$ cat config.mk
export PLATFORM = asap7
export DESIGN_NAME = fb_pixel_sink
export DESIGN_NICKNAME = d
export VERILOG_FILES = /design/src/rtl/fb_pixel_sink.sv
export SDC_FILE = /design/constraint.sdc
export NUM_CORES = 1
export LEC_CHECK = 0
export ABC_AREA = 1
export BUFFER_PORTS_ARGS = -buffer_cell BUFx3_ASAP7_75t_R
export CORE_MARGIN = 1.2
export CORE_UTILIZATION = 37
export CORNER = BC
export CTS_CLUSTER_DIAMETER = 10
export DETAILED_ROUTE_END_ITERATION = 10
export PLACE_DENSITY_LB_ADDON = 0.2
export RECOVER_POWER = 50
export SKIP_CTS_REPAIR_TIMING = 1
export SLEW_MARGIN = 20
export SYNTH_ARGS = -nofsm -noshare
export SYNTH_HDL_FRONTEND = slang
export SYNTH_SLANG_ARGS = --single-unit
$ cat constraint.sdc
# times in ps, capacitances in fF
create_clock -name clk -period 1128 [get_ports clk]
set_input_delay 56.4 -clock clk [delete_from_list [all_inputs] [get_ports clk]]
set_output_delay 56.4 -clock clk [all_outputs]
set_load 10 [all_outputs]
$ cat src/rtl/fb_pixel_sink.sv
// fb_pixel_sink: clips rasterizer pixel writes, queues them and packs 4-bit pixels into 32-bit
// SRAM words via nibble enables; includes a full-buffer clear engine. Optional macro: FB_STATS_EN.
module fb_pixel_sink #(
    parameter int WIDTH      = 640,
    parameter int HEIGHT     = 480,
    parameter int FIFO_DEPTH = 16,
    parameter int ADDR_W     = 16
) (
    input  logic              clk,
    input  logic              areset,
    input  logic [9:0]        fb_x,
    input  logic [9:0]        fb_y,
    input  logic [3:0]        data,
    input  logic              fb_we,
    input  logic              clear_start,
    input  logic [3:0]        clear_color,
    output logic              busy,
    output logic              clear_done,
    output logic              overflow,
    output logic [ADDR_W-1:0] mem_addr,
    output logic [31:0]       mem_wdata,
    output logic [7:0]        mem_nib_en,
    output logic              mem_we,
    output logic [31:0]       pix_written,
    output logic [31:0]       pix_clipped
);
    localparam int PTR_W   = $clog2(FIFO_DEPTH);
    localparam int N_WORDS = WIDTH * HEIGHT / 8;
    localparam int P_W     = ADDR_W + 3;

    localparam logic [10:0]       WIDTH_C   = 11'(WIDTH);
    localparam logic [10:0]       HEIGHT_C  = 11'(HEIGHT);
    localparam logic [P_W-1:0]    WIDTH_P   = P_W'(WIDTH);
    localparam logic [ADDR_W-1:0] LAST_WORD = ADDR_W'(N_WORDS - 1);
    localparam logic [ADDR_W-1:0] ADDR_ONE  = ADDR_W'(1);
    localparam logic [PTR_W:0]    DEPTH_C   = (PTR_W + 1)'(FIFO_DEPTH);
    localparam logic [PTR_W:0]    PTR_ONE   = (PTR_W + 1)'(1);

    typedef enum logic {
        S_IDLE  = 1'b0,
        S_CLEAR = 1'b1
    } state_t;

    typedef struct packed {
        logic [9:0] x;
        logic [9:0] y;
        logic [3:0] c;
    } pix_t;

    pix_t fifo_mem [FIFO_DEPTH];

    state_t            state_q, state_d;
    logic [PTR_W:0]    wr_ptr_q, wr_ptr_d;
    logic [PTR_W:0]    rd_ptr_q, rd_ptr_d;
    logic [ADDR_W-1:0] clr_addr_q, clr_addr_d;
    logic [3:0]        clr_color_q, clr_color_d;
    logic              busy_q, busy_d;
    logic              done_pend_q, done_pend_d;
    logic              clear_done_q, clear_done_d;
    logic              overflow_q, overflow_d;
    logic              mem_we_q, mem_we_d;
    logic [ADDR_W-1:0] mem_addr_q, mem_addr_d;
    logic [31:0]       mem_wdata_q, mem_wdata_d;
    logic [7:0]        mem_nib_en_q, mem_nib_en_d;

    logic [PTR_W:0]    fill;
    logic              fifo_empty;
    logic              fifo_full;
    logic              in_bounds;
    logic              pop;
    logic              push;
    pix_t              head;
    logic [P_W-1:0]    p;
    logic [31:0]       pix_fill;
    logic [31:0]       clr_fill;

    assign fill       = wr_ptr_q - rd_ptr_q;
    assign fifo_empty = (fill == '0);
    assign fifo_full  = (fill == DEPTH_C);
    assign in_bounds  = fb_we && ({1'b0, fb_x} < WIDTH_C) && ({1'b0, fb_y} < HEIGHT_C);
    // Pops only in IDLE, so a full FIFO can still accept a pixel while draining.
    assign pop        = (state_q == S_IDLE) && !fifo_empty;
    assign push       = in_bounds && (!fifo_full || pop);
    assign head       = fifo_mem[rd_ptr_q[PTR_W-1:0]];
    assign p          = P_W'(head.y) * WIDTH_P + P_W'(head.x);

    generate
        for (genvar gi = 0; gi < 8; gi++) begin : g_fill
            assign pix_fill[4*gi +: 4] = head.c;
            assign clr_fill[4*gi +: 4] = clr_color_q;
        end
    endgenerate

    always_ff @(posedge clk) begin
        if (push) begin
            fifo_mem[wr_ptr_q[PTR_W-1:0]] <= {fb_x, fb_y, data};
        end
    end

    always_comb begin
        state_d      = state_q;
        wr_ptr_d     = wr_ptr_q;
        rd_ptr_d     = rd_ptr_q;
        clr_addr_d   = clr_addr_q;
        clr_color_d  = clr_color_q;
        busy_d       = busy_q;
        done_pend_d  = 1'b0;
        clear_done_d = 1'b0;
        overflow_d   = overflow_q || (in_bounds && !push);
        mem_we_d     = 1'b0;
        mem_addr_d   = mem_addr_q;
        mem_wdata_d  = mem_wdata_q;
        mem_nib_en_d = mem_nib_en_q;

        if (push) begin
            wr_ptr_d = wr_ptr_q + PTR_ONE;
        end

        // Done pulse trails the last clear word by one cycle; busy drops with it.
        if (done_pend_q) begin
            clear_done_d = 1'b1;
            busy_d       = 1'b0;
        end

        case (state_q)
            S_IDLE: begin
                if (clear_start) begin
                    state_d     = S_CLEAR;
                    clr_addr_d  = '0;
                    clr_color_d = clear_color;
                    busy_d      = 1'b1;
                end
                if (pop) begin
                    rd_ptr_d     = rd_ptr_q + PTR_ONE;
                    mem_we_d     = 1'b1;
                    mem_addr_d   = p[ADDR_W+2:3];
                    mem_wdata_d  = pix_fill;
                    mem_nib_en_d = 8'd1 << p[2:0];
                end
            end
            S_CLEAR: begin
                mem_we_d     = 1'b1;
                mem_addr_d   = clr_addr_q;
                mem_wdata_d  = clr_fill;
                mem_nib_en_d = 8'hFF;
                clr_addr_d   = clr_addr_q + ADDR_ONE;
                if (clr_addr_q == LAST_WORD) begin
                    state_d     = S_IDLE;
                    done_pend_d = 1'b1;
                end
            end
            default: state_d = S_IDLE;
        endcase
    end

    always_ff @(posedge clk) begin
        if (areset) begin
            state_q      <= S_IDLE;
            wr_ptr_q     <= '0;
            rd_ptr_q     <= '0;
            clr_addr_q   <= '0;
            clr_color_q  <= '0;
            busy_q       <= 1'b0;
            done_pend_q  <= 1'b0;
            clear_done_q <= 1'b0;
            overflow_q   <= 1'b0;
            mem_we_q     <= 1'b0;
            mem_addr_q   <= '0;
            mem_wdata_q  <= '0;
            mem_nib_en_q <= '0;
        end else begin
            state_q      <= state_d;
            wr_ptr_q     <= wr_ptr_d;
            rd_ptr_q     <= rd_ptr_d;
            clr_addr_q   <= clr_addr_d;
            clr_color_q  <= clr_color_d;
            busy_q       <= busy_d;
            done_pend_q  <= done_pend_d;
            clear_done_q <= clear_done_d;
            overflow_q   <= overflow_d;
            mem_we_q     <= mem_we_d;
            mem_addr_q   <= mem_addr_d;
            mem_wdata_q  <= mem_wdata_d;
            mem_nib_en_q <= mem_nib_en_d;
        end
    end

    assign busy       = busy_q;
    assign clear_done = clear_done_q;
    assign overflow   = overflow_q;
    assign mem_we     = mem_we_q;
    assign mem_addr   = mem_addr_q;
    assign mem_wdata  = mem_wdata_q;
    assign mem_nib_en = mem_nib_en_q;

`ifdef FB_STATS_EN
    logic        clipped;
    logic [31:0] pix_written_q, pix_written_d;
    logic [31:0] pix_clipped_q, pix_clipped_d;

    assign clipped = fb_we && !in_bounds;

    always_comb begin
        pix_written_d = pix_written_q + {31'd0, pop};
        pix_clipped_d = pix_clipped_q + {31'd0, clipped};
    end

    always_ff @(posedge clk) begin
        if (areset) begin
            pix_written_q <= '0;
            pix_clipped_q <= '0;
        end else begin
            pix_written_q <= pix_written_d;
            pix_clipped_q <= pix_clipped_d;
        end
    end

    assign pix_written = pix_written_q;
    assign pix_clipped = pix_clipped_q;
`else
    assign pix_written = '0;
    assign pix_clipped = '0;
`endif

endmodule

$ cat asap7_excerpts/config.mk
# From asap7/config.mk (excerpt)
# A value set with ?= is a default, which the design's own settings replace.
export DONT_USE_CELLS          = *x1p*_ASAP7* *xp*_ASAP7*
export DONT_USE_CELLS          += SDF* ICG*
export IO_PLACER_H             ?= M4
export IO_PLACER_V             ?= M5
export MIN_ROUTING_LAYER       ?= M2
export MIN_CLK_ROUTING_LAYER   ?= M4
export MAX_ROUTING_LAYER       ?= M7
$ cat asap7_excerpts/tech.lef
# From asap7/lef/asap7_tech_1x_201209.lef (excerpt)
LAYER M1
  TYPE ROUTING ;
  DIRECTION VERTICAL ;
  PITCH 0.036 ;
  WIDTH 0.018 ;
END M1
LAYER M2
  TYPE ROUTING ;
  DIRECTION HORIZONTAL ;
  WIDTH 0.018 ;
  PITCH 0.045 0.036 ;
END M2
LAYER M3
  TYPE ROUTING ;
  DIRECTION VERTICAL ;
  PITCH 0.036 ;
  WIDTH 0.018 ;
END M3
LAYER M4
  TYPE ROUTING ;
  DIRECTION HORIZONTAL ;
  PITCH 0.048 ;
  WIDTH 0.024 ;
END M4
LAYER M5
  TYPE ROUTING ;
  DIRECTION VERTICAL ;
  PITCH 0.048 ;
  WIDTH 0.024 ;
END M5
LAYER M6
  TYPE ROUTING ;
  DIRECTION HORIZONTAL ;
  PITCH 0.064 ;
  WIDTH 0.032 ;
END M6
LAYER M7
  TYPE ROUTING ;
  DIRECTION VERTICAL ;
  PITCH 0.064 ;
  WIDTH 0.032 ;
  TYPE ROUTING ;
  DIRECTION VERTICAL ;
END M7
# From asap7/lef/asap7sc7p5t_28_R_1x_220121a.lef (excerpt)
SITE asap7sc7p5t
  CLASS CORE ;
  SIZE 0.054 BY 0.270 ;
END asap7sc7p5t
$ cat asap7_excerpts/setRC.tcl
# From asap7/setRC.tcl (excerpt)
# kohm/um and fF/um, for estimates until the routed wires are extracted.
set_layer_rc -layer M2 -resistance 4.62311E-02 -capacitance 1.84542E-01
set_layer_rc -layer M3 -resistance 3.63251E-02 -capacitance 1.53955E-01
set_layer_rc -layer M4 -resistance 2.03083E-02 -capacitance 1.89434E-01
set_layer_rc -layer M5 -resistance 1.93005E-02 -capacitance 1.71593E-01
set_layer_rc -layer M6 -resistance 1.18619E-02 -capacitance 1.76146E-01
set_layer_rc -layer M7 -resistance 1.25311E-02 -capacitance 1.47030E-01
set_wire_rc -signal -resistance 3.23151E-02 -capacitance 1.73323E-01
set_wire_rc -clock -resistance 5.13971E-02 -capacitance 1.44549E-01
$ cat asap7_excerpts/cells.lib
/* An excerpt, not the whole library; the values are those that the flow read. Cells: for some kinds
   of gate, the type with the most total area after synthesis of the first run. It also covers part
   of the worst setup path after synthesis of the first run. Delay tables are given for some arcs of
   that path, cut to the rows and columns near its slews and loads. Where several tables fit an
   arc's edges, the slowest sets its delay; tables that set no delay on this path are left out.
   Further tables are examples, with their first few index points only. Units and nominal
   conditions, the same in each file, are given once. Other cells, attributes and tables are
   omitted. */
/* asap7/lib/NLDM/asap7sc7p5t_AO_RVT_FF_nldm_211120.lib.gz */
library (asap7sc7p5t_AO_RVT_FF_nldm_211120) {
  delay_model : table_lookup;
  capacitive_load_unit (1,ff);
  leakage_power_unit : "1pW";
  time_unit : "1ps";
  voltage_unit : "1V";
  input_threshold_pct_fall : 50;
  input_threshold_pct_rise : 50;
  nom_temperature : 0;
  nom_voltage : 0.77;
  output_threshold_pct_fall : 50;
  output_threshold_pct_rise : 50;
  slew_lower_threshold_pct_fall : 10;
  slew_lower_threshold_pct_rise : 10;
  slew_upper_threshold_pct_fall : 90;
  slew_upper_threshold_pct_rise : 90;
  operating_conditions (PVT_0P77V_0C) {
    process : 1;
    temperature : 0;
    voltage : 0.77;
  }
  lu_table_template (delay_template_7x7_x1) {
    variable_1 : input_net_transition;
    variable_2 : total_output_net_capacitance;
  }
  cell (AO221x1_ASAP7_75t_R) {
    area : 0.1458;
    pin (Y) {
      direction : output;
      function : "(A1 * A2) + (B1 * B2) + (C)";
      timing () {
        related_pin : "B2";
        timing_sense : positive_unate;
        timing_type : combinational;
        when : "(A1 * !A2 * B1 * !C)";
        cell_fall (delay_template_7x7_x1) {
          index_1 ("5, 10");
          index_2 ("0.72, 1.44");
          values ( \
            "19.5926, 22.1633", \
            "20.8026, 23.3764" \
          );
        }
      }
    }
    pin (A1) {
      direction : input;
      capacitance : 0.524398;
      rise_capacitance : 0.51688;
      fall_capacitance : 0.524398;
    }
    pin (A2) {
      direction : input;
      capacitance : 0.490212;
      rise_capacitance : 0.487368;
      fall_capacitance : 0.490212;
    }
    pin (B1) {
      direction : input;
      capacitance : 0.570435;
      rise_capacitance : 0.570421;
      fall_capacitance : 0.570435;
    }
    pin (B2) {
      direction : input;
      capacitance : 0.537586;
      rise_capacitance : 0.537586;
      fall_capacitance : 0.532511;
    }
    pin (C) {
      direction : input;
      capacitance : 0.534412;
      rise_capacitance : 0.526688;
      fall_capacitance : 0.534412;
    }
  }
}
/* asap7/lib/NLDM/asap7sc7p5t_INVBUF_RVT_FF_nldm_220122.lib.gz */
library (asap7sc7p5t_INVBUF_RVT_FF_nldm_211120) {
  lu_table_template (delay_template_7x7_x1) {
    variable_1 : input_net_transition;
    variable_2 : total_output_net_capacitance;
  }
  cell (BUFx2_ASAP7_75t_R) {
    area : 0.0729;
    pin (Y) {
      direction : output;
      function : "A";
      timing () {
        related_pin : "A";
        timing_sense : positive_unate;
        timing_type : combinational;
        cell_rise (delay_template_7x7_x1) {
          index_1 ("5, 10, 20, 40");
          index_2 ("5.76, 11.52, 23.04");
          values ( \
            "19.2469, 27.0069, 42.2618", \
            "20.7855, 28.5441, 43.7948", \
            "23.4934, 31.2509, 46.5124", \
            "27.2907, 35.1222, 50.3904" \
          );
        }
      }
    }
    pin (A) {
      direction : input;
      capacitance : 0.577042;
      rise_capacitance : 0.577042;
      fall_capacitance : 0.576706;
    }
  }
  cell (INVx1_ASAP7_75t_R) {
    area : 0.04374;
    pin (Y) {
      direction : output;
      function : "!A";
      timing () {
        related_pin : "A";
        timing_sense : negative_unate;
        timing_type : combinational;
        cell_fall (delay_template_7x7_x1) {
          index_1 ("20, 40, 80");
          index_2 ("0.72, 1.44, 2.88");
          values ( \
            "7.4414, 10.1602, 14.3589", \
            "9.35102, 13.0167, 18.6943", \
            "11.6061, 16.525, 24.021" \
          );
        }
      }
    }
    pin (A) {
      direction : input;
      capacitance : 0.683716;
      rise_capacitance : 0.683678;
      fall_capacitance : 0.683716;
    }
  }
}
/* asap7/lib/NLDM/asap7sc7p5t_OA_RVT_FF_nldm_211120.lib.gz */
library (asap7sc7p5t_OA_RVT_FF_nldm_211120) {
  lu_table_template (delay_template_7x7_x1) {
    variable_1 : input_net_transition;
    variable_2 : total_output_net_capacitance;
  }
  cell (OA21x2_ASAP7_75t_R) {
    area : 0.10206;
    leakage_power () {
      value : 118.393;
    }
    pin (Y) {
      direction : output;
      function : "(A1 * B) + (A2 * B)";
      timing () {
        related_pin : "A1";
        timing_sense : positive_unate;
        timing_type : combinational;
        cell_fall (delay_template_7x7_x1) {
          index_1 ("10, 20");
          index_2 ("1.44, 2.88");
          values ( \
            "18.0556, 20.5361", \
            "20.2547, 22.7275" \
          );
        }
      }
    }
    pin (A1) {
      direction : input;
      capacitance : 0.618357;
      rise_capacitance : 0.61012;
      fall_capacitance : 0.618357;
    }
    pin (A2) {
      direction : input;
      capacitance : 0.64849;
      rise_capacitance : 0.64849;
      fall_capacitance : 0.648421;
    }
    pin (B) {
      direction : input;
      capacitance : 0.636321;
      rise_capacitance : 0.636321;
      fall_capacitance : 0.629252;
    }
  }
}
/* asap7/lib/NLDM/asap7sc7p5t_SIMPLE_RVT_FF_nldm_211120.lib.gz */
library (asap7sc7p5t_SIMPLE_RVT_FF_nldm_250407) {
  lu_table_template (delay_template_7x7) {
    variable_1 : input_net_transition;
    variable_2 : total_output_net_capacitance;
  }
  power_lut_template (power_template_7x7) {
    variable_1 : input_transition_time;
    variable_2 : total_output_net_capacitance;
  }
  cell (NAND2x1_ASAP7_75t_R) {
    area : 0.08748;
    cell_leakage_power : 73.0228;
    leakage_power () {
      value : 73.0228;
    }
    pin (Y) {
      direction : output;
      function : "(!A) + (!B)";
      internal_power () {
        related_pin : "B";
        rise_power (power_template_7x7) {
          index_1 ("5, 10, 20");
          index_2 ("0.72, 1.44, 2.88");
          values ( \
            "0.258992, 0.283162, 0.305277", \
            "0.236216, 0.257186, 0.281577", \
            "0.228164, 0.240709, 0.257539" \
          );
        }
      }
    }
    pin (A) {
      direction : input;
      capacitance : 1.07898;
      rise_capacitance : 1.07898;
      fall_capacitance : 1.04531;
    }
    pin (B) {
      direction : input;
      capacitance : 1.08055;
      rise_capacitance : 1.07894;
      fall_capacitance : 1.08055;
    }
  }
  cell (NAND2x2_ASAP7_75t_R) {
    area : 0.1458;
    pin (Y) {
      direction : output;
      function : "(!A) + (!B)";
      timing () {
        related_pin : "A";
        timing_sense : negative_unate;
        timing_type : combinational;
        cell_rise (delay_template_7x7) {
          index_1 ("10, 20");
          index_2 ("5.76, 11.52");
          values ( \
            "15.3199, 23.0438", \
            "18.7669, 26.515" \
          );
        }
      }
    }
    pin (A) {
      direction : input;
      capacitance : 2.09909;
      rise_capacitance : 2.09909;
      fall_capacitance : 2.03619;
    }
    pin (B) {
      direction : input;
      capacitance : 2.22176;
      rise_capacitance : 2.21795;
      fall_capacitance : 2.22176;
    }
  }
  cell (NOR2x2_ASAP7_75t_R) {
    area : 0.1458;
    pin (Y) {
      direction : output;
      function : "(!A * !B)";
      timing () {
        related_pin : "B";
        timing_sense : negative_unate;
        timing_type : combinational;
        cell_fall (delay_template_7x7) {
          index_1 ("20, 40");
          index_2 ("1.44, 2.88");
          values ( \
            "8.93499, 11.553", \
            "11.2469, 14.6501" \
          );
        }
      }
    }
    pin (A) {
      direction : input;
      capacitance : 2.10831;
      rise_capacitance : 2.03878;
      fall_capacitance : 2.10831;
    }
    pin (B) {
      direction : input;
      capacitance : 2.22658;
      rise_capacitance : 2.22658;
      fall_capacitance : 2.22236;
    }
  }
}
/* asap7/lib/NLDM/asap7sc7p5t_SEQ_RVT_FF_nldm_220123.lib */
library (asap7sc7p5t_SEQ_RVT_FF_nldm_220123) {
  lu_table_template (delay_template_7x7) {
    variable_1 : input_net_transition;
    variable_2 : total_output_net_capacitance;
  }
  power_lut_template (passive_power_template_7x1) {
    variable_1 : input_transition_time;
  }
  cell (DFFHQNx1_ASAP7_75t_R) {
    area : 0.2916;
    leakage_power () {
      value : 150.698;
    }
    pin (QN) {
      direction : output;
      function : "IQN";
      timing () {
        related_pin : "CLK";
        timing_sense : non_unate;
        timing_type : rising_edge;
        cell_rise (delay_template_7x7) {
          index_1 ("5, 10");
          index_2 ("0.72, 1.44");
          values ( \
            "33.7549, 37.0862", \
            "35.3278, 38.6193" \
          );
        }
      }
    }
    pin (CLK) {
      direction : input;
      capacitance : 0.52201;
      rise_capacitance : 0.517449;
      fall_capacitance : 0.52201;
      internal_power () {
        when : "(!D * !QN)";
        fall_power (passive_power_template_7x1) {
          index_1 ("5, 10");
          values ( \
            "0.729938, 0.724046" \
          );
        }
      }
    }
    pin (D) {
      direction : input;
      capacitance : 0.62135;
      rise_capacitance : 0.62135;
      fall_capacitance : 0.619256;
    }
    ff (IQN,IQNN) {
      clocked_on : "CLK";
      next_state : "!D";
    }
  }
}
* Cells and area after synthesis of the first run, for the excerpt's cell types *
cells by type
  cell                           count  total area (um^2)
  DFFHQNx1                       452    131.803
  NAND2x1                        439    38.404
  OA21x2                         330    33.680
  BUFx2                          242    17.642
  INVx1                          249    10.891
  NAND2x2                        11     1.604
  AO221x1                        9      1.312
  NOR2x2                         4      0.583
  types not in the excerpt (32)  1,080  109.642
  total                          2,816  345.561

* Worst setup path after synthesis of the first run, arc by arc *
Ideal clock, no wire load.

start of the path
  path type = register -> register
  launch clock arrival = 0.0 ps

arcs
  cell            timing arc  edges         input transition (ps)  fanout  output load (fF)  cell delay (ps)  arrival at the output (ps)
  DFFHQNx1        CLK to QN   rise to rise  0.0                    1       1.33              35.1             35.1
  BUFx6f          A to Y      rise to rise  16.7                   6       10.67             18.6             53.7
  BUFx6f          A to Y      rise to rise  14.2                   10      11.08             18.2             71.9
  BUFx6f          A to Y      rise to rise  14.6                   10      10.82             18.2             90.1
  BUFx6f          A to Y      rise to rise  14.3                   10      9.62              17.5             107.6
  BUFx2           A to Y      rise to rise  13.1                   10      6.23              22.3             129.9
  BUFx2           A to Y      rise to rise  21.4                   10      6.18              24.3             154.2
  BUFx2           A to Y      rise to rise  21.4                   10      7.20              25.7             179.9
  BUFx2           A to Y      rise to rise  24.4                   10      7.73              27.0             206.9
  NOR2x1          B to Y      rise to fall  26.0                   1       0.63              9.2              216.0
  AO21x1          B to Y      fall to fall  11.1                   1       0.53              15.8             231.8
  AO221x1         B2 to Y     fall to fall  6.6                    1       0.51              19.2             251.1
  [2 not listed]  n/a         n/a           n/a                    n/a     n/a               n/a              n/a
  INVx1           A to Y      rise to fall  54.0                   2       2.78              20.1             330.6
  OAI21x1         B to Y      fall to rise  25.2                   2       1.91              11.1             341.7
  INVx1           A to Y      rise to fall  20.1                   1       1.22              9.4              351.1
  OAI21x1         A1 to Y     fall to rise  11.1                   1       1.35              11.1             362.2
  NOR3x1          B to Y      rise to fall  14.6                   1       1.08              12.0             374.2
  NAND2x1         B to Y      fall to rise  15.9                   3       4.38              19.9             394.1
  NOR2x2          B to Y      rise to fall  31.3                   1       2.04              11.5             405.7
  NAND2x2         A to Y      fall to rise  14.0                   5       6.82              18.1             423.8
  NOR2x2          B to Y      rise to fall  26.4                   3       2.85              12.5             436.3
  NOR2x1          B to Y      fall to rise  13.9                   1       1.35              10.1             446.3
  NOR3x1          B to Y      rise to fall  13.2                   1       0.62              10.4             456.7
  OA21x2          A1 to Y     fall to fall  15.5                   1       0.62              17.8             474.6

at the end point
  data arrival time = 474.6 ps
  required time = 1,121.0 ps
  slack = 646.4 ps

==> impl_metrics.env, run 1 <==
export IMPL_cts_root_buf="BUFx8"
export IMPL_start_kind="flip-flop"
export IMPL_synth_distinct_cells=40
export IMPL_cp_num_buf_inv=5
export IMPL_finalSetupViolCount=0
export IMPL_placed_cell_area_um2=342
export IMPL_core_area_um2=923
export IMPL_power_density_nw_per_um2=7230
export IMPL_crit_chain="INVx6 > BUFx3 > AOI21x1 > AOI21x1 > NAND2x1 > INVx1 > NOR2x1 > NOR2x1 > NOR2x1 > INVx1 > FAx1 > INVx1 > NOR3x1 > NAND2x1 > NOR2x2 > NAND2x2 > NOR2x2 > AOI21x1 > OAI21x1 > AOI21x1"
export IMPL_crit_type="reg2reg"
export IMPL_fin_nets=2794
export IMPL_first_iter_violations=399
export IMPL_final_cells=3061
export IMPL_drive_gt1_share_pct=22.8
export IMPL_final_util_pct=38.6
export IMPL_clock_latency_ps=79
export IMPL_netlist_area_um2=346
export IMPL_violations="capacitance limit, slew limit"
export IMPL_synth_async_reset_ratio_pct=0
export IMPL_required_ps=1194
export IMPL_rsz0062_at_grt="false"
export IMPL_grt_max_degree=125
export IMPL_final_area_um2=356
export IMPL_cts_max_level=1
export IMPL_layout_cells_most_common_list="DFFHQNx1, NAND2x1, AO21x1"
export IMPL_maxCapViolations=2
export IMPL_track_usage_pct=8.53
export IMPL_die_w_um=33.0
export IMPL_final_antenna_net_count=0
export IMPL_vias=22900
export IMPL_max_clock_path_buffers=3
export IMPL_routed_wl_um=7900
export IMPL_cpPeakStageDelay_ps=209
export IMPL_drv_slew=104
export IMPL_clock_sinks=452
export IMPL_avgSynthCellArea_um2=0.123
export IMPL_period_share_pct=72.8
export IMPL_dp_cells=2983
export IMPL_hold_class="in2reg"
export IMPL_num_antenna_cells=0
export IMPL_relSlewSlack_pct=-45.9
export IMPL_drc=0
export IMPL_mostFrequentLayoutCell="DFFHQNx1"
export IMPL_synth_seq_cells=452
export IMPL_io_pins=156
export IMPL_netlist_instances=2816
export IMPL_yosys_warnings=1
export IMPL_outcome="finished with violations"
export IMPL_fin_worst_skew_ps=10.0
export IMPL_cts_clk_slew_worst_paths_ps=14
export IMPL_worst_path_most_repeated_cell="AOI21x1"
export IMPL_dieHeight_um=33.0
export IMPL_start_util_pct=37.5
export IMPL_routedWlPerCell_um=2.58
export IMPL_area_delta_synth_final_pct=3.01
export IMPL_hpwl_um=4800
export IMPL_rows=112
export IMPL_post_route_min_period_ps=822
export IMPL_gp_congestion=0.539
export IMPL_fin_setup_tns_ps=0
export IMPL_cp_top_family="buffers and inverters"
export IMPL_grt_pass1_wl_um=11800
export IMPL_hold_viol=0
export IMPL_first_pass_iters=4
export IMPL_vdd_ir_drop_max_mv=2.75
export IMPL_grt_pass1_vias=20800
export IMPL_cts_buffers=28
export IMPL_worstMarginPinSlew_ps=467
export IMPL_synth_top_flop_cell="DFFHQNx1"
export IMPL_io_buffers=91
export IMPL_cp_arrival_ps=887
export IMPL_critPathMaxFanout=124
export IMPL_cts_tree="done"
export IMPL_p_leak_nw=233
export IMPL_fmax_mhz=1220
export IMPL_synth_seq_area_share_pct=38.1
export IMPL_avgViaCountPerCell=7.49
export IMPL_endpoint_kind="flip-flop"
export IMPL_hold_start="clear_color[3]"
export IMPL_grt_overflow_total=0
export IMPL_critPathSlowestCell="DFFHQNx1"
export IMPL_die_area_um2=1090
-- cell families after synthesis --
kind of cell               count (synthesis)  synth area share, %
xor gates and xnor gates                  19                0.886
DFF                                      452                 38.1
buffers and inverters                    543                 10.3
adders and majority gates                  3                0.177
and+or+nand+nor                          805                 20.9
AOI/OAI and AO/OA                        993                 29.6
other                                      1               0.0127
-- stage by stage --
step                      hold WS [ps]  total power [mW]  worst slack [ps]
after CTS                        -14.6              2.58               490
final                             3.29              2.58               306
after floorplan                   32.4              1.96               646
after global routing            -0.247              2.66               272
after detailed placement          33.9              2.08               484
after global placement            33.7              2.07               477
-- worst register-to-register path, stage by stage, from the launching register on --
cell      delay, ps
DFFHQNx1        209
INVx6           136
BUFx3           138
AOI21x1          25
AOI21x1          11
NAND2x1          17
INVx1            10
NOR2x1           11
NOR2x1           15
NOR2x1           20
INVx1            16
FAx1             72
INVx1            18
NOR3x1           16
NAND2x1          21
NOR2x2           12
NAND2x2          19
NOR2x2           14
AOI21x1          12
OAI21x1           9
AOI21x1          12
-- cells in the mapped netlist, types with 26 or more instances --
| master | n | area, µm² |
|---|---|---|
| BUFx2 | 242 | 17.6 |
| NAND2x1 | 439 | 38.4 |
| AOI21x1 | 150 | 17.5 |
| AND2x2 | 46 | 4.02 |
| INVx1 | 249 | 10.9 |
| AND3x1 | 48 | 4.20 |
| OA211x2 | 26 | 3.03 |
| OA21x2 | 330 | 33.7 |
| NOR2x1 | 238 | 20.8 |
| OAI21x1 | 112 | 13.1 |
| DFFHQNx1 | 452 | 132 |
| AO21x1 | 334 | 29.2 |
-- where the power goes --
group	internal [mW]	switching [mW]
Combinational	0.511	0.814
Sequential	0.682	0.0462
Clock	0.285	0.237
-- flip-flops by register name, indices dropped and copies added, names as in the netlist, named ones only --
name and flops:
mem_addr 16, mem_nib_en 8, clear_done 1, state_q 1, wr_ptr_q 5, clr_addr_q 16, mem_wdata 4, overflow 1
fifo_mem 384, busy 1, rd_ptr_q 5, done_pend_q 1, clr_color_q 4, mem_we 1
-- per-layer routing --
layer,GRT usage (%),wire (µm),vias to the layer above
M7,0,0,-
M4,1.32,518,120
M6,0,0,0
M2,21.3,3460,13000
M1,-,-,8883
M5,1.29,163,0
M3,17.4,3760,969
-- final timing paths --
| kind | end | slack, ps | cells after the start |
|---|---|---|---|
| hold / removal | clr_color_q[3]$_SDFFE_PP0P_ | 3 | 3 |
| setup reg to reg | mem_addr[14]$_SDFFE_PP0P_ | 306 | 20 |
| setup / recovery | mem_addr[14]$_SDFFE_PP0P_ | 306 | 20 |
| hold reg to reg | fifo_mem[6][13]$_DFFE_PP_ | 34 | 1 |
-- layout make-up --
class                   count  area [µm²]
fillers                  4465         567
multi-input cells        1820         178
flip-flops and latches    452         132
inverters                 254        11.3
clock buffers              43        11.2
repair buffers            139        11.0
well taps                 281        8.19
tie cells                  64        2.80
clock inverters             8        1.46
Power figures use the tool's default switching activity.
==> inputs of run 2 (changes only) <==
--- a/config.mk
+++ b/config.mk
@@ -5,7 +5,7 @@
 export SDC_FILE = /design/constraint.sdc
 export NUM_CORES = 1
 export LEC_CHECK = 0
-export ABC_AREA = 1
+export ABC_AREA = 0
 export BUFFER_PORTS_ARGS = -buffer_cell BUFx3_ASAP7_75t_R
 export CORE_MARGIN = 1.2
 export CORE_UTILIZATION = 37
==> constraint.sdc (replaced) <==
# times in ps, capacitances in fF
create_clock -name clk -period 847 [get_ports clk]
set_input_delay 42.35 -clock clk [delete_from_list [all_inputs] [get_ports clk]]
set_output_delay 42.35 -clock clk [all_outputs]
set_load 10 [all_outputs]
==> run 2 against run 1 <==
The run still ends with capacitance limit, slew limit unresolved. Sequential power is 41% higher. Maximum frequency rose by 18%. Critical path type unchanged. Worst hold slack improved by 0.87 ps. Combinational power increased by 21%. Critical endpoint is now mem_addr[15]$_SDFFE_PP0P_. Power is 32% higher. Largest cell class unchanged. Critical path depth decreased by 3. Wire length fell by 9.0%. Utilization is 0.84 points higher. Highest routed layer unchanged.
==> impl_metrics.env, run 2 <==
export IMPL_endpoint_kind="flip-flop"
export IMPL_first_pass_iters=4
export IMPL_num_fill_cells=4140
export IMPL_fmax_mhz=1440
export IMPL_outcome="finished with violations"
export IMPL_dieHeight_um=32.0
export IMPL_area_delta_synth_final_pct=4.82
export IMPL_synth_area_top_cells="DFFHQNx1, NOR2x1, AO21x1"
export IMPL_io_buffers=91
export IMPL_core_area_um2=860
export IMPL_fin_worst_skew_ps=10.2
export IMPL_violations="capacitance limit, slew limit"
export IMPL_cts_max_level=1
export IMPL_largest_register_ffs=384
export IMPL_layout_cells_most_common_list="DFFHQNx1, NOR2x1, AO21x1"
export IMPL_max_clock_path_buffers=3
export IMPL_cts_tree="done"
export IMPL_post_route_min_period_ps=694
export IMPL_yosysTopAreaCell="DFFHQNx1"
export IMPL_drive_gt1_share_pct=22.8
export IMPL_ys_top_cells_by_count="DFFHQNx1, NOR2x1, AO21x1, BUFx2, INVx1"
export IMPL_cp_arrival_ps=760
export IMPL_drv_slew=194
export IMPL_final_antenna_net_count=0
export IMPL_hold_viol=0
export IMPL_regArea_um2=132
export IMPL_mostFrequentLayoutCell="DFFHQNx1"
export IMPL_reg2reg_to="mem_addr[15]$_SDFFE_PP0P_"
export IMPL_avgSynthCellArea_um2=0.123
export IMPL_track_usage_pct=8.07
export IMPL_grt_pass1_vias=18800
export IMPL_multi_input_area_um2=158
export IMPL_critPathSlowestCell="DFFHQNx1"
export IMPL_grt_pass1_wl_um=10600
export IMPL_fin_nets=2631
export IMPL_synth_top_flop_cell="DFFHQNx1"
export IMPL_clock_latency_ps=78
export IMPL_power_density_nw_per_um2=10000
export IMPL_netlist_area_um2=323
export IMPL_p_total_mw=3.39
export IMPL_finalSetupViolCount=0
export IMPL_final_cells=2889
export IMPL_reg2regPathDepth=17
export IMPL_maxCapViolations=4
export IMPL_cp_top_family="simple AND/OR/NAND/NOR gates"
export IMPL_first_iter_violations=527
export IMPL_start_util_pct=37.6
export IMPL_synth_top_area_share_pct=40.8
export IMPL_drc=0
export IMPL_holdPathEnd="fifo_mem[13][20]$_DFFE_PP_"
export IMPL_relSlewSlack_pct=-22.7
export IMPL_dp_cells=2776
export IMPL_yosys_warnings=1
export IMPL_clock_sinks=452
export IMPL_fin_setup_tns_ps=0
export IMPL_r2r_slack_ps=153
export IMPL_worstMarginPinSlew_ps=393
export IMPL_hold_class="in2reg"
export IMPL_worstHoldPathCells=3
export IMPL_cts_clk_slew_worst_paths_ps=15
export IMPL_netlist_instances=2632
export IMPL_avgViaCountPerCell=7.38
export IMPL_die_area_um2=1020
export IMPL_whs_ps=4.15
export IMPL_critPathMaxFanout=83
export IMPL_num_antenna_cells=0
export IMPL_hpwl_um=4200
export IMPL_synth_seq_cells=452
export IMPL_cp_num_buf_inv=2
export IMPL_yosysMostFrequentCell="DFFHQNx1"
export IMPL_die_w_um=32.0
export IMPL_synth_seq_area_share_pct=40.8
export IMPL_io_pins=156
export IMPL_rows=108
export IMPL_vias=21300
export IMPL_cts_buffers=28
export IMPL_crit_chain="BUFx2 > OA211x2 > OR3x1 > NAND3x2 > NAND2x2 > XNOR2x2 > INVx1 > NAND2x1 > FAx1 > NAND2x1 > AOI21x1 > AO22x2 > XNOR2x2 > AND3x4 > AND4x2 > AND5x1 > AO221x2"
export IMPL_cts_root_buf="BUFx8"
export IMPL_hold_start="fb_x[6]"
export IMPL_vdd_ir_drop_max_mv=3.79
export IMPL_crit_type="reg2reg"
export IMPL_synth_async_reset_ratio_pct=0
export IMPL_gp_congestion=0.551
export IMPL_start_kind="flip-flop"
export IMPL_grt_max_degree=95
export IMPL_period_share_pct=81.9
export IMPL_p_leak_nw=218
export IMPL_routedWlPerCell_um=2.49
export IMPL_cpPeakStageDelay_ps=132
export IMPL_routed_wl_um=7190
export IMPL_grt_overflow_total=0
export IMPL_synth_distinct_cells=51
export IMPL_required_ps=913
export IMPL_rsz0062_at_grt="false"
==> run 2: changes by cell type after synthesis, sizes merged, moves of 95 or more <==
cell / change
OAI21: -95
NOR2: +177
NAND2: -250
OA211: +165
OA21: -289
OR3: +96
AOI21: -134
==> run 2: metrics by stage <==
| stage | worst slack [ps] | utilization, % | cell area [µm²] |
|---|---|---|---|
| after floorplan | 337 | - | 326 |
| after global placement | 281 | 37.3 | 321 |
| after detailed placement | 272 | 37.3 | 321 |
| after CTS | 272 | 39.0 | 336 |
| after global routing | 130 | 39.4 | 339 |
| final | 153 | 39.4 | 339 |
==> run 2: routing by layer <==
metal | track usage, % | wire length [µm]
M7 | 0 | 0
M6 | 0 | 0
M5 | 1.67 | 179
M4 | 1.44 | 411
M3 | 16.0 | 3350
M2 | 20.1 | 3250
==> run 2: power by group <==
group	internal (mW)	total, mW	switching [mW]
Combinational	0.757	1.61	0.850
Clock	0.434	0.759	0.325
Sequential	0.949	1.03	0.0776
==> run 2: area by class of cell <==
cell class                 count  area share (%)
timing repair buffer         163            3.71
multi-input combinational   1637            46.6
sequential                   452            38.9
inverter                     250            3.24
tie                           64           0.826
clock buffer                  43            3.68
clock inverter                 9           0.667
tap                          271            2.33
==> run 2: worst max path at each step <==
stage | end | startpoint | cells past startpoint
6_report | mem_addr[15]$_SDFFE_PP0P_ | flip-flop | 17
5_1_grt | mem_addr[15]$_SDFFE_PP0P_ | flip-flop | 17
4_1_cts | mem_addr[15]$_SDFFE_PP0P_ | flip-flop | 16
3_5_place_dp | mem_addr[15]$_SDFFE_PP0P_ | flip-flop | 16
3_3_place_gp | mem_addr[15]$_SDFFE_PP0P_ | flip-flop | 17
2_1_floorplan | mem_addr[15]$_SDFFE_PP0P_ | flip-flop | 21
==> run 2: worst min-delay path, cell delays in order <==
cell	delay [ps]
BUFx2	11
BUFx3	19
AO21x1	19
==> run 2: cells by family (layout without fill, tap and decap cells) <==
kind of cell / after synthesis / count (layout) / synth area share [%]
AOI/OAI and AO/OA: 730 / 730 / 23.1
buffers and inverters: 542 / 465 / 10.3
other: 1 / 64 / 0.0135
and+or+nand+nor: 865 / 865 / 23.7
xor gates and xnor gates: 36 / 36 / 1.80
adders and majority gates: 6 / 6 / 0.311
DFF: 452 / 452 / 40.8
==> inputs of run 3 (changes only) <==
==> constraint.sdc (replaced) <==
# times in ps, capacitances in fF
create_clock -name clk -period 663 [get_ports clk]
set_input_delay 33.15 -clock clk [delete_from_list [all_inputs] [get_ports clk]]
set_output_delay 33.15 -clock clk [all_outputs]
set_load 10 [all_outputs]
==> run 3 against run 2 <==
The flow still finishes with violations (capacitance limit, slew limit). Register-to-register slack got worse by 76 ps. Cell area barely moved. Worst hold slack improved by 1.7 ps. Via count rose by 1.9%. Clock skew fell by 0.46 ps. Sequential cell count did not move. First-iteration DRC count fell by 6.1%.
==> impl_metrics.env, run 3 (same netlist as run 2, synthesis figures left out) <==
export IMPL_fmax_mhz=1700
export IMPL_hpwl_um=4260
export IMPL_vdd_ir_drop_max_mv=4.96
export IMPL_core_area_um2=860
export IMPL_worstMarginPinSlew_ps=407
export IMPL_grt_max_degree=79
export IMPL_gp_congestion=0.548
export IMPL_hold_class="in2reg"
export IMPL_violations="capacitance limit, slew limit"
export IMPL_grt_overflow_total=0
export IMPL_fin_worst_skew_ps=9.71
export IMPL_cts_buffers=28
export IMPL_io_pins=156
export IMPL_post_route_min_period_ps=587
export IMPL_cts_root_buf="BUFx8"
export IMPL_grt_util_m3_pct=16.1
export IMPL_first_pass_iters=4
export IMPL_die_w_um=32.0
export IMPL_fin_nets=2640
export IMPL_regArea_um2=132
export IMPL_die_area_um2=1020
export IMPL_drv_slew=194
export IMPL_clock_latency_ps=79
export IMPL_grt_use_m4_pct=1.43
export IMPL_maxCapViolations=4
export IMPL_whs_ps=5.88
export IMPL_largest_register_ffs=384
export IMPL_rows=108
export IMPL_p_leak_nw=218
export IMPL_final_antenna_net_count=0
export IMPL_drc=0
export IMPL_track_usage_pct=8.23
export IMPL_grt_pass1_wl_um=10800
export IMPL_rsz0062_at_grt="false"
export IMPL_cts_max_level=1
export IMPL_globalRoute_busiestLayer="M2"
export IMPL_required_ps=724
export IMPL_relSlewSlack_pct=-27.3
export IMPL_routedWlPerCell_um=2.53
export IMPL_layout_cells_most_common_list="DFFHQNx1, NOR2x1, AO21x1"
export IMPL_r2r_slack_ps=76
export IMPL_num_fill_cells=4185
export IMPL_endpoint_kind="flip-flop"
export IMPL_grt_pass1_vias=18900
export IMPL_start_kind="flip-flop"
export IMPL_critPathMaxFanout=27
export IMPL_power_density_nw_per_um2=12500
export IMPL_period_share_pct=88.5
export IMPL_drive_gt1_share_pct=23.0
export IMPL_hold_viol=0
export IMPL_grtUsagem2_pct=20.7
export IMPL_start_util_pct=37.6
export IMPL_routed_wl_um=7340
export IMPL_num_antenna_cells=0
export IMPL_finalSetupViolCount=0
export IMPL_clock_sinks=452
export IMPL_cts_tree="done"
export IMPL_dieHeight_um=32.0
export IMPL_cp_arrival_ps=648
export IMPL_io_buffers=91
export IMPL_fin_setup_tns_ps=0
export IMPL_multi_input_area_um2=158
export IMPL_avgViaCountPerCell=7.51
export IMPL_cts_clk_slew_worst_paths_ps=13
export IMPL_outcome="finished with violations"
export IMPL_area_delta_synth_final_pct=4.78
export IMPL_mostFrequentLayoutCell="DFFHQNx1"
export IMPL_max_clock_path_buffers=3
export IMPL_crit_type="reg2reg"
export IMPL_vias=21700
export IMPL_first_iter_violations=495
-- run 3: layout make-up --
type                            instances  area share, %
Clock buffer                           39           3.14
Tie cell                               64          0.826
Sequential cell                       452           38.9
Multi-Input combinational cell       1637           46.7
Inverter                              250           3.24
Tap cell                              271           2.33
Clock inverter                         12          0.899
Timing Repair Buffer                  172           3.97
-- run 3: critical path, cell delays in order, from the launching register on --
cell      delay [ps]
DFFHQNx1          99
INVx1             91
BUFx2             58
OA211x2           46
AO21x1            17
AO21x1            15
AO21x1            19
AND2x2            18
FAx1              37
NOR2x1            21
NAND3x1           24
AOI211x1          27
AND3x4            31
AND4x2            17
OR3x1             23
AOI21x1            8
-- run 3: routing by layer --
metal,wire length (µm),up-vias,share of wire [%]
M1,-,8445,-
M2,3300,12100,45
M3,3340,1005,46
M4,451,164,6.1
M5,232,4,3.2
M6,0,2,0
M7,10,-,0.14
-- run 3: worst paths after layout --
check                          from                   endpoint  depth (start not counted)
max                       flip-flop  mem_addr[13]$_SDFFE_PP0P_                         15
min                         fb_x[8]  fifo_mem[2][22]$_DFFE_PP_                          6
max reg2reg               flip-flop  mem_addr[13]$_SDFFE_PP0P_                         15
min reg2reg  done_pend_q$_SDFF_PP0_      clear_done$_SDFF_PP0_                          1
-- run 3: stage by stage --
step,util [%],area [µm²],setup WS [ps],cells,power [mW]
after floorplan,-,326,153,2695,3.22
after global placement,37.4,322,124,2782,3.40
after detailed placement,37.4,322,120,2782,3.41
after CTS,39.0,335,116,2833,4.27
after global routing,39.4,339,54.0,2897,4.37
final,39.4,339,76.4,2897,4.24
-- run 3: report_power, final --
part | total (mW) | switching [mW] | internal, mW
sequential | 1.31 | 0.0932 | 1.21
clock | 0.879 | 0.407 | 0.472
combinational | 2.06 | 1.10 | 0.960
